This run uses the IHP SG13G2 PDK with a modified .lib file. The gates' delay, capacitance and power values were changed, so the results differ from those of the original IHP SG13G2. The other PDK files (.lef, .gds, wire RC) are unchanged.

<file path="src/rtl/mult_share_ctrl.sv">
// Sequencer and 2-way round-robin arbiter for a shared shift/add multiplier datapath.
// Optional iteration watchdog is compiled in with `define MULT_WATCHDOG_EN.
module mult_share_ctrl #(
  parameter int WIDTH    = 8,
  parameter int MAX_ITER = 255
) (
  input  logic             clk,
  input  logic             rst_n,
  input  logic             req0,
  input  logic [WIDTH-1:0] a0,
  input  logic [WIDTH-1:0] b0,
  input  logic             req1,
  input  logic [WIDTH-1:0] a1,
  input  logic [WIDTH-1:0] b1,
  input  logic             rbzero,
  output logic [WIDTH-1:0] opa,
  output logic [WIDTH-1:0] opb,
  output logic             la,
  output logic             lb,
  output logic             clrp,
  output logic             lp,
  output logic             decb,
  output logic             gnt0,
  output logic             gnt1,
  output logic             done0,
  output logic             done1,
  output logic             busy,
  output logic             err
);

  typedef enum logic [1:0] {IDLE, LOAD, ACCUM, FIN} state_t;

  state_t state, state_nxt;
  logic   last;
  logic   grant;
  logic   grant_id;
  logic   limit;

`ifdef MULT_WATCHDOG_EN
  localparam logic [WIDTH-1:0] MAX_ITER_W = WIDTH'(MAX_ITER);
  logic [WIDTH-1:0] iter;

  assign limit = (iter == MAX_ITER_W);

  always_ff @(posedge clk or negedge rst_n) begin
    if (!rst_n) begin
      iter <= '0;
      err  <= 1'b0;
    end else begin
      if (state == LOAD)
        iter <= '0;
      else if (lp)
        iter <= iter + 1'b1;
      if (state == ACCUM && !rbzero && limit)
        err <= 1'b1;
    end
  end
`else
  localparam int unused_max_iter = MAX_ITER;
  assign limit = 1'b0;
  assign err   = 1'b0;
`endif

  // NOTE: every output of this block gets a default before the case so no latch is inferred.
  always_comb begin
    state_nxt = state;
    grant     = 1'b0;
    grant_id  = 1'b0;
    la        = 1'b0;
    lb        = 1'b0;
    clrp      = 1'b0;
    lp        = 1'b0;
    decb      = 1'b0;
    case (state)
      IDLE: begin
        if (req0 || req1) begin
          grant     = 1'b1;
          // On a tie the requester that was not served last wins.
          grant_id  = (req0 && req1) ? ~last : req1;
          state_nxt = LOAD;
        end
      end
      LOAD: begin
        la        = 1'b1;
        lb        = 1'b1;
        clrp      = 1'b1;
        state_nxt = ACCUM;
      end
      ACCUM: begin
        if (rbzero || limit) begin
          state_nxt = FIN;
        end else begin
          lp   = 1'b1;
          decb = 1'b1;
        end
      end
      FIN:     state_nxt = IDLE;
      default: state_nxt = IDLE;
    endcase
  end

  // NOTE: all state registers use non-blocking assignments so every flop samples pre-edge values.
  always_ff @(posedge clk or negedge rst_n) begin
    if (!rst_n) begin
      state <= IDLE;
      last  <= 1'b1;
      opa   <= '0;
      opb   <= '0;
      gnt0  <= 1'b0;
      gnt1  <= 1'b0;
      done0 <= 1'b0;
      done1 <= 1'b0;
    end else begin
      state <= state_nxt;
      if (grant) begin
        gnt0 <= ~grant_id;
        gnt1 <= grant_id;
        opa  <= grant_id ? a1 : a0;
        opb  <= grant_id ? b1 : b0;
        last <= grant_id;
      end else if (state == FIN) begin
        gnt0 <= 1'b0;
        gnt1 <= 1'b0;
      end
      // DONE is registered on entry to FIN so it lines up with the FIN cycle.
      done0 <= (state == ACCUM) && (state_nxt == FIN) && gnt0;
      done1 <= (state == ACCUM) && (state_nxt == FIN) && gnt1;
    end
  end

  assign busy = (state != IDLE);

endmodule

</file>
<file path="config.mk">
export PLATFORM = ihp-sg13g2
export DESIGN_NAME = mult_share_ctrl
export DESIGN_NICKNAME = d
export VERILOG_FILES = /design/src/rtl/mult_share_ctrl.sv
export SDC_FILE = /design/constraint.sdc
export NUM_CORES = 1
export LEC_CHECK = 0
export BUFFER_PORTS_ARGS = -buffer_cell sg13g2_buf_4
export CORE_UTILIZATION = 25
export CTS_CLUSTER_DIAMETER = 50
export CTS_CLUSTER_SIZE = 7
export DETAILED_ROUTE_END_ITERATION = 12
export GPL_TIMING_DRIVEN = 0
export LIB_FILES = /design/modified/sg13g2_stdcell_typ_1p20V_25C.lib
export PLACE_DENSITY_LB_ADDON = 0.12
export SLEW_MARGIN = 20
export SYNTH_ARGS = -nofsm -noshare
export SYNTH_HDL_FRONTEND = slang
export SYNTH_SLANG_ARGS = --single-unit
</file>
<file path="constraint.sdc">
create_clock -name clk -period 1.19 [get_ports clk]
set_input_delay 0.0595 -clock clk [delete_from_list [all_inputs] [get_ports clk]]
set_output_delay 0.0595 -clock clk [all_outputs]
set_load 0.05 [all_outputs]
</file>
<file path="ihp-sg13g2_excerpts/config.mk">
# Excerpt of ihp-sg13g2/config.mk
# The design's config.mk overrides what is set with ?=.
export DONT_USE_CELLS += \
sg13g2_lgcp_1 \
sg13g2_sighold \
sg13g2_slgcp_1 \
sg13g2_dfrbp_2
export MIN_ROUTING_LAYER    ?= Metal2
export MAX_ROUTING_LAYER    ?= Metal5
</file>
<file path="ihp-sg13g2_excerpts/tech.lef">
# Excerpt of ihp-sg13g2/lef/sg13g2_tech.lef
LAYER Metal2
  TYPE ROUTING ;
  DIRECTION VERTICAL ;
  PITCH 0.48 ;
  WIDTH 0.20 ;
END Metal2
LAYER Metal3
  TYPE ROUTING ;
  DIRECTION HORIZONTAL ;
  PITCH 0.42 ;
  WIDTH 0.20 ;
END Metal3
LAYER Metal4
  TYPE ROUTING ;
  DIRECTION VERTICAL ;
  PITCH 0.48 ;
  WIDTH 0.20 ;
END Metal4
LAYER Metal5
  TYPE ROUTING ;
  DIRECTION HORIZONTAL ;
  PITCH 0.42 ;
  WIDTH 0.20 ;
END Metal5
# Excerpt of ihp-sg13g2/lef/sg13g2_stdcell.lef
SITE CoreSite
  CLASS CORE ;
  SIZE 0.48 BY 3.78 ;
END CoreSite
</file>
<file path="ihp-sg13g2_excerpts/setRC.tcl">
# Excerpt of ihp-sg13g2/setRC.tcl
# Resistance in kohm and capacitance in pF, per um of wire. Final timing uses extracted values instead.
set_layer_rc -layer Metal2 -resistance 2.53519E-03 -capacitance 1.69121E-04
set_layer_rc -layer Metal3 -resistance 1.54329E-03 -capacitance 1.82832E-04
set_layer_rc -layer Metal4 -resistance 6.31424E-04 -capacitance 1.66454E-04
set_layer_rc -layer Metal5 -resistance 6.84051E-04 -capacitance 8.57431E-05
set_wire_rc -signal -resistance 2.07259E-03 -capacitance 1.73072E-04
set_wire_rc -clock -resistance 2.48603E-03 -capacitance 1.44812E-04
</file>
<file path="ihp-sg13g2_excerpts/modified/cells.lib">
/* modified .lib (not the original values) */
/* An excerpt, not the whole library; the values are the modified ones that the flow read. Cells:
   for some kinds of gate, the type with the most total area after synthesis. It also covers part of
   the worst setup path after layout. Delay tables are given for some arcs of that path, cut to the
   rows and columns near its slews and loads. The other tables are samples, cut to their first index
   points. Other cells, attributes and tables are omitted. */
/* /design/modified/sg13g2_stdcell_typ_1p20V_25C.lib (modified) */
library (sg13g2_stdcell_typ_1p20V_25C) {
  delay_model : table_lookup;
  capacitive_load_unit (1,pf);
  leakage_power_unit : "1pW";
  time_unit : "1ns";
  voltage_unit : "1V";
  input_threshold_pct_fall : 50;
  input_threshold_pct_rise : 50;
  nom_voltage : 1.2;
  output_threshold_pct_fall : 50;
  output_threshold_pct_rise : 50;
  slew_lower_threshold_pct_fall : 20;
  slew_lower_threshold_pct_rise : 20;
  slew_upper_threshold_pct_fall : 80;
  slew_upper_threshold_pct_rise : 80;
  power_lut_template (POWER_7x7ds1) {
    variable_1 : input_transition_time;
    variable_2 : total_output_net_capacitance;
  }
  lu_table_template (TIMING_DELAY_7x7ds1) {
    variable_1 : input_net_transition;
    variable_2 : total_output_net_capacitance;
  }
  power_lut_template (passive_POWER_7x1ds1) {
    variable_1 : input_transition_time;
  }
  cell (sg13g2_a21oi_1) {
    area : 9.072;
    cell_leakage_power : 177.439;
    pin (Y) {
      direction : "output";
      function : "!((A1*A2)+B1)";
      timing () {
        related_pin : "A1";
        timing_sense : negative_unate;
        timing_type : combinational;
        cell_rise (TIMING_DELAY_7x7ds1) {
          index_1 ("0.0186, 0.0966");
          index_2 ("0.001, 0.0234");
          values ( \
            "0.055354, 0.21087", \
            "0.0857244, 0.249171" \
          );
        }
      }
      internal_power () {
        related_pin : "B1";
        rise_power (POWER_7x7ds1) {
          index_1 ("0.0186, 0.0966, 0.174");
          index_2 ("0.001, 0.0234");
          values ( \
            "0.00337331, 0.00404636", \
            "0.0032839, 0.00367202", \
            "0.00351554, 0.00355687" \
          );
        }
      }
    }
    pin (A1) {
      direction : "input";
      capacitance : 0.00316462;
    }
    pin (A2) {
      direction : "input";
      capacitance : 0.00320196;
    }
    pin (B1) {
      direction : "input";
      capacitance : 0.0030222;
    }
  }
  cell (sg13g2_and2_1) {
    area : 9.072;
    cell_leakage_power : 174.765;
    pin (X) {
      direction : "output";
      function : "(A*B)";
    }
    pin (A) {
      direction : "input";
      capacitance : 0.00279682;
    }
    pin (B) {
      direction : "input";
      capacitance : 0.00278973;
    }
  }
  cell (sg13g2_and3_1) {
    area : 12.7008;
    pin (X) {
      direction : "output";
      function : "(A*B*C)";
      timing () {
        related_pin : "B";
        timing_sense : positive_unate;
        timing_type : combinational;
        cell_rise (TIMING_DELAY_7x7ds1) {
          index_1 ("0.0966, 0.174, 0.3294");
          index_2 ("0.001, 0.0234, 0.039");
          values ( \
            "0.123292, 0.195671, 0.237605", \
            "0.144928, 0.218889, 0.260917", \
            "0.177201, 0.254117, 0.296051" \
          );
        }
      }
    }
    pin (A) {
      direction : "input";
      capacitance : 0.00278929;
    }
    pin (B) {
      direction : "input";
      capacitance : 0.00276585;
    }
    pin (C) {
      direction : "input";
      capacitance : 0.00277473;
    }
  }
  cell (sg13g2_buf_2) {
    area : 9.072;
    pin (X) {
      direction : "output";
      function : "A";
      timing () {
        related_pin : "A";
        timing_sense : positive_unate;
        timing_type : combinational;
        cell_rise (TIMING_DELAY_7x7ds1) {
          index_1 ("0.0186, 0.0966");
          index_2 ("0.001, 0.0468, 0.078");
          values ( \
            "0.0622358, 0.140084, 0.188663", \
            "0.103794, 0.182843, 0.231368" \
          );
        }
      }
    }
    pin (A) {
      direction : "input";
      capacitance : 0.00322169;
    }
  }
  cell (sg13g2_buf_8) {
    area : 23.5872;
    cell_leakage_power : 1184.5;
    pin (X) {
      direction : "output";
      function : "A";
    }
    pin (A) {
      direction : "input";
      capacitance : 0.0105359;
    }
  }
  cell (sg13g2_dfrbpq_1) {
    area : 48.9888;
    cell_leakage_power : 627.935;
    pin (Q) {
      direction : "output";
      function : "IQ";
      timing () {
        related_pin : "CLK";
        timing_sense : non_unate;
        timing_type : rising_edge;
        cell_fall (TIMING_DELAY_7x7ds1) {
          index_1 ("0.0186, 0.0966");
          index_2 ("0.001, 0.0234");
          values ( \
            "0.165085, 0.223756", \
            "0.205327, 0.264133" \
          );
        }
      }
    }
    pin (CLK) {
      direction : "input";
      capacitance : 0.00265889;
      internal_power () {
        rise_power (passive_POWER_7x1ds1) {
          index_1 ("0.0186, 0.0966, 0.174");
          values ( \
            "0.0169016, 0.0163106, 0.016351" \
          );
        }
      }
    }
    pin (D) {
      direction : "input";
      capacitance : 0.00136284;
    }
    pin (RESET_B) {
      direction : "input";
      capacitance : 0.00488319;
    }
    ff (IQ,IQN) {
      clear : "RESET_B'";
      clocked_on : "CLK";
      next_state : "D";
    }
  }
  cell (sg13g2_inv_1) {
    area : 5.4432;
    cell_leakage_power : 91.3546;
    pin (Y) {
      direction : "output";
      function : "!(A)";
      timing () {
        related_pin : "A";
        timing_sense : negative_unate;
        timing_type : combinational;
        cell_rise (TIMING_DELAY_7x7ds1) {
          index_1 ("0.0186, 0.0966");
          index_2 ("0.001, 0.0234, 0.039");
          values ( \
            "0.0176856, 0.0730113, 0.110198", \
            "0.0342567, 0.109546, 0.148214" \
          );
        }
      }
    }
    pin (A) {
      direction : "input";
      capacitance : 0.00332624;
    }
  }
  cell (sg13g2_nand2_1) {
    area : 7.2576;
    cell_leakage_power : 169.803;
    pin (Y) {
      direction : "output";
      function : "!(A*B)";
      timing () {
        related_pin : "A";
        timing_sense : negative_unate;
        timing_type : combinational;
        cell_rise (TIMING_DELAY_7x7ds1) {
          index_1 ("0.0186, 0.0966");
          index_2 ("0.001, 0.0234");
          values ( \
            "0.0220365, 0.0842545", \
            "0.0423944, 0.125628" \
          );
        }
      }
      internal_power () {
        related_pin : "B";
        rise_power (POWER_7x7ds1) {
          index_1 ("0.0186, 0.0966, 0.174");
          index_2 ("0.001, 0.0234, 0.039");
          values ( \
            "0.00264705, 0.00284726, 0.00281376", \
            "0.00244003, 0.00266253, 0.00266958", \
            "0.00259791, 0.00257885, 0.0026292" \
          );
        }
      }
    }
    pin (A) {
      direction : "input";
      capacitance : 0.00268391;
    }
    pin (B) {
      direction : "input";
      capacitance : 0.00276965;
    }
  }
  cell (sg13g2_nor2_1) {
    area : 7.2576;
    cell_leakage_power : 170.822;
    pin (Y) {
      direction : "output";
      function : "!(A+B)";
    }
    pin (A) {
      direction : "input";
      capacitance : 0.00364882;
    }
    pin (B) {
      direction : "input";
      capacitance : 0.00350287;
    }
  }
  cell (sg13g2_nor2_2) {
    area : 10.8864;
    pin (Y) {
      direction : "output";
      function : "!(A+B)";
      timing () {
        related_pin : "A";
        timing_sense : negative_unate;
        timing_type : combinational;
        cell_rise (TIMING_DELAY_7x7ds1) {
          index_1 ("0.0186, 0.0966, 0.174");
          index_2 ("0.0234, 0.039");
          values ( \
            "0.0796523, 0.11367", \
            "0.102674, 0.137288", \
            "0.120548, 0.157181" \
          );
        }
      }
    }
    pin (A) {
      direction : "input";
      capacitance : 0.00696398;
    }
    pin (B) {
      direction : "input";
      capacitance : 0.00672518;
    }
  }
  cell (sg13g2_o21ai_1) {
    area : 9.072;
    cell_leakage_power : 200.091;
    pin (Y) {
      direction : "output";
      function : "!((A1+A2)*B1)";
      timing () {
        related_pin : "A1";
        timing_sense : negative_unate;
        timing_type : combinational;
        cell_rise (TIMING_DELAY_7x7ds1) {
          index_1 ("0.0186, 0.0966");
          index_2 ("0.001, 0.0234");
          values ( \
            "0.0581521, 0.194555", \
            "0.082953, 0.222748" \
          );
        }
      }
    }
    pin (A1) {
      direction : "input";
      capacitance : 0.00286582;
    }
    pin (A2) {
      direction : "input";
      capacitance : 0.00283951;
    }
    pin (B1) {
      direction : "input";
      capacitance : 0.00272819;
    }
  }
  cell (sg13g2_or2_1) {
    area : 9.072;
    cell_leakage_power : 127.533;
    pin (X) {
      direction : "output";
      function : "(A+B)";
      timing () {
        related_pin : "A";
        timing_sense : positive_unate;
        timing_type : combinational;
        cell_rise (TIMING_DELAY_7x7ds1) {
          index_1 ("0.0186, 0.0966");
          index_2 ("0.001, 0.0234");
          values ( \
            "0.076095, 0.16516", \
            "0.126266, 0.216038" \
          );
        }
      }
    }
    pin (A) {
      direction : "input";
      capacitance : 0.00246875;
    }
    pin (B) {
      direction : "input";
      capacitance : 0.00229712;
    }
  }
  cell (sg13g2_tielo) {
    area : 7.2576;
    cell_leakage_power : 98.9201;
    pin (L_LO) {
      direction : "output";
      function : "0";
    }
  }
}
</file>
The following results are with the modified .lib, not the original.
# After elaboration in Yosys (flattened, before gate mapping)
# Cells that the tools add are included.
# op_classes
eq_ne	4
muxes	16
bitwise	2
n_reduce_logical	8
# ops
cell	count
$mux 8	2
$mux 1	11
$pmux 2 s4	1
$eq 2x2->1 const B	3
$logic_and 1x1->1	4
$mux 2	2
$reduce_bool 2->1	2
$eq 2x1->1 const B	1
$logic_not 2->1	1
$not 1->1	2
$logic_or 1x1->1	1
# word_totals
ff_bits	23
input_bits	37
output_inout_bits	27

# Longest topological paths before layout
# logic_depth
word_depth	6
ltp_mapped	6
depth_no_buf	4

# Worst setup path after synthesis
# Ideal clock, no wire load.
# synth_timing
path_type	reg2out
startpoint	register state[1]
endpoint	output port lp
t_arrival_ps	913
setup_slack_ps	218
stages_incl_launch_ff	4
n_path_buf	1
cell_sequence	dfrbpq_1 nor2b_1 nor2b_1 buf_1
# synth_via
elab_chain_cells	2
# synth_lines
element	line_no	rtl
from (decl)	33	state_t state, state_nxt;
from (signal assigned)	114	state <= state_nxt;
$eq 2x2->1	-	
$mux 1	-	
to (decl)	21	output logic lp,
# Every way passes these cells.

# Worst setup path in the final report
# layout_timing
startpoint	register state[1]
endpoint	register opb[6]
# layout_via
elab_chain_cells	3
word_cells_on_any_way	4
classes_between	mux (3); reduce/logical (1)
# layout_lines
element	line_no	rtl
$logic_not 2->1 (*)	74	case (state)
$mux 1	74	
$mux 8	119	opb <= grant_id ? b1 : b0;
to (signal assigned)	119	
to (decl)	17	output logic [WIDTH-1:0] opb,
# Mark *: on every way between the ends. The rest lies on a longest branch, timed or not.
# A chain may end at the register's enable or synchronous reset.

# Cells and area after synthesis, for the excerpt's cell types
# synth_cells_by_type
cell_type	count	total_area_um2
dfrbpq_1	23	1126.7
a21oi_1	16	145.2
nand2_1	17	123.4
o21ai_1	13	117.9
nor2_1	11	79.8
buf_8	2	47.2
inv_1	8	43.5
and2_1	3	27.2
and3_1	2	25.4
nor2_2	2	21.8
or2_1	2	18.1
buf_2	1	9.1
tielo	1	7.3
types not in the excerpt (8)	22	228.4
total	123	2021.1

# Slew, load and delay along the final worst setup path
# Extracted parasitics: loads include the wires, and delays are computed at the effective capacitance, not at the whole load.
# layout_path_start
path_type	reg2reg
launch_clock_arrival_ns	0.2206
# layout_arcs
cell_type	pins	edge_in_out	input_wire_delay_ns	input_slew_ns	load_pF	arc_delay_ns
dfrbpq_1	CLK -> Q	rise -> fall	0.0000	0.0490	0.0191	0.2280
nor2_2	A -> Y	fall -> rise	0.0002	0.0709	0.0299	0.1093
and3_1	B -> X	rise -> rise	0.0003	0.1048	0.0112	0.1586
buf_8	A -> X	rise -> rise	0.0001	0.0593	0.0461	0.1034
buf_8	A -> X	rise -> rise	0.0005	0.0405	0.0182	0.0812
buf_2	A -> X	rise -> rise	0.0003	0.0258	0.0486	0.1461
nor2_1	B -> Y	rise -> fall	0.0016	0.1174	0.0034	0.0412
o21ai_1	A1 -> Y	fall -> rise	0.0000	0.0269	0.0028	0.0716
# layout_path_end
t_arrival_ns	1.1633
t_required_ns	1.2814
setup_slack_ns	0.1181

The following results are with the modified .lib, not the original.
==> results.json <==
{
  "insertedDiodeCount": 0,
  "avgRoutedWirePerCell_um": 26.5,
  "initial_core_util_pct": 26.0,
  "rr_worst_depth": 7,
  "fill_cells": 504,
  "yosysSeqAreaShare_pct": 55.8,
  "postSynthNetCount": 160,
  "dr.pass1.iters": 4,
  "cts_tree": "built",
  "cts_buffers": 5,
  "wl_metal2_um": 2730,
  "p_per_area_nw_per_um2": 1530,
  "setup_viol": 0,
  "period_share_pct": 90.1,
  "wl_metal4_um": 17,
  "rows": 23,
  "nets": 239,
  "critPathMaxFanout": 8,
  "worstSetupPathType": "flop to flop",
  "hold_viol_final": 0,
  "synth.avg_cell_area_sq_um": 16.4,
  "htree_levels": 2,
  "grt_remaining_overflow": 0,
  "port_buffers": 62,
  "ant_nets": 0,
  "total_power_mw": 4.72,
  "wl_metal3_um": 2580,
  "antenna_found_initial": 0,
  "drv_fanout": 0,
  "num_vias": 1019,
  "synth.distinct_cells": 21,
  "min_period_ps": 1070,
  "routabilityCongestion": 0.564,
  "yosysWarnings": 1,
  "drc": 0,
  "rsz0062_at_grt": "false",
  "worst-slew-pin-transition_ps": 267,
  "clk_latency_ps": 220,
  "rr_endpoint": "opb[6]",
  "yosys_register_bits": 23,
  "endpoint_kind": "flop",
  "relSlewSlack_pct": 89.4,
  "viasPerCell": 5.07,
  "endpoint": "opb[6]",
  "min_path_type": "input pin to flop",
  "clock_sinks": 23,
  "p_leak_nw": 530,
  "hpwl_um": 4450,
  "coreArea_sq_um": 7760,
  "outcome": "finished clean",
  "area_growth_pct": 53.0,
  "clockBufferDepth": 2,
  "routed_wl_um": 5330,
  "root_buffer": "buf_4",
  "layout-drive-gt1-share_pct": 40.3,
  "grt_max_degree": 9,
  "multiInputGateArea_sq_um": 715,
  "register_area_sq_um": 1130,
  "grt_pass1_wl_um": 8100,
  "die_area_sq_um": 15600,
  "synth_cells": 123,
  "max_cap_viol_count": 0,
  "die_h_um": 125,
  "vdd_ir_drop_max_uv": 7970,
  "hold_depth": 3,
  "taps": 0,
  "grt_pass1_vias": 1162,
  "required_ps": 1280,
  "r2r_start": "state[1]",
  "ioPinCount": 64,
  "drt_iter0_drc": 19,
  "grt.total_usage_pct": 4.94,
  "dieWidth_um": 125,
  "crit_start": "state[1]",
  "tns_ps": 0,
  "clock_skew_ps": 0.988,
  "routed.top_layer": "Metal4",
  "start_kind": "flop",
  "rrSetupSlack_ps": 120,
  "synth_area_sq_um": 2020,
  "worstPathArrival_ps": 1160,
  "path_clk_slew_ps": 50,
  "max_freq_mhz": 933,
  "maxSlewViolCount": 0
}
## cell usage in the layout, fill, tap and decap left out
cell type and n:
buf_1 9, dfrbpq_1 23, a21oi_1 16, nand3_1 2, nor2b_2 1, buf_4 70, buf_2 6, nor2_2 2
nor2_1 11, and2_1 3, inv_1 8, tielo 1, o21ai_1 13, nand2_1 17, or2_1 2, buf_8 2
nor2b_1 3, nand2b_1 2, a21o_1 2, a22oi_1 5, dlygate4sd3_1 1, and3_1 2
## worst min-delay path by stage
stage | endpoint | from
finish | gnt0 | req0
floorplan | gnt0 | req0
CTS | opa[7] | a0[7]
global placement | gnt0 | req0
global route | opa[3] | a0[3]
detailed placement | gnt0 | req0
## through the flow
| stage | worst slack, ps | instance area [sq um] | utilization (%) | hold WS [ps] | instances |
|---|---|---|---|---|---|
| 6_report | 118 | 3090 | 39.8 | 11.3 | 201 |
| 5_1_grt | 24.1 | 3090 | 39.8 | 2.39 | 201 |
| 4_1_cts | 17.7 | 3070 | 39.5 | 3.46 | 200 |
| 3_5_place_dp | 13.2 | 2990 | 38.5 | 248 | 194 |
| 3_3_place_gp | 281 | 2920 | 37.6 | 248 | 185 |
| 2_1_floorplan | 218 | 2020 | - | 153 | 123 |
## what timing repair did
action	in CTS	in global routing
setup buffers	0	0
resized for setup	0	5
hold buffers	0	1
endpoints found under the hold margin	0	1
endpoints found under the setup margin	0	11
## synth_stat cells
master	instances	share of area, %
nor2_2	2	1.1
nand2b_1	2	0.90
a21o_1	2	1.3
tielo	1	0.36
buf_2	1	0.45
buf_1	4	1.4
buf_4	3	2.2
nor2b_1	3	1.3
inv_1	8	2.2
a22oi_1	5	2.7
nand2_1	17	6.1
or2_1	2	0.90
and2_1	3	1.3
nor2_1	11	4.0
o21ai_1	13	5.8
dfrbpq_1	23	56
a21oi_1	16	7.2
nand3_1	2	0.90
buf_8	2	2.3
and3_1	2	1.3
nor2b_2	1	0.63
## critical path: stages (launching register included)
cell and delay (ps):
dfrbpq_1 230, nor2_2 110, and3_1 160, buf_8 100, buf_8 80, buf_2 150
nor2_1 40, o21ai_1 70
## state kept, by name, indices dropped and copies added, names as in the netlist
name and flops:
opa 8, opb 8, state 2, done0 1
done1 1, gnt0 1, gnt1 1, last 1
## kinds of logic after synthesis
kind of cell,count (synthesis),share of synthesized area [%]
flops,23,55.8
buf+inv,18,8.53
other cells,1,0.359
compound gates,36,17.0
simple gates,45,18.4
## routing by layer
metal	track usage, %	vias to the layer above
Metal3	8.63	4
Metal4	0	0
Metal5	0	-
Metal1	-	579
Metal2	11.4	436
## where the power goes
part | total, mW | switching [mW] | internal (mW)
Clock | 0.328 | 0.177 | 0.151
Combinational | 1.91 | 1.14 | 0.764
Sequential | 2.49 | 0.141 | 2.34
Total | 4.72 | 1.46 | 3.26
## final cells by class
class | instances | area share (%)
buffer | 10 | 4.17
multi-input combinational | 81 | 23.1
clock buffer | 6 | 2.58
timing repair buffer | 72 | 32.0
tie | 1 | 0.235
inverter | 8 | 1.41
sequential | 23 | 36.4
Note: power is estimated with default switching activity, not from simulation.
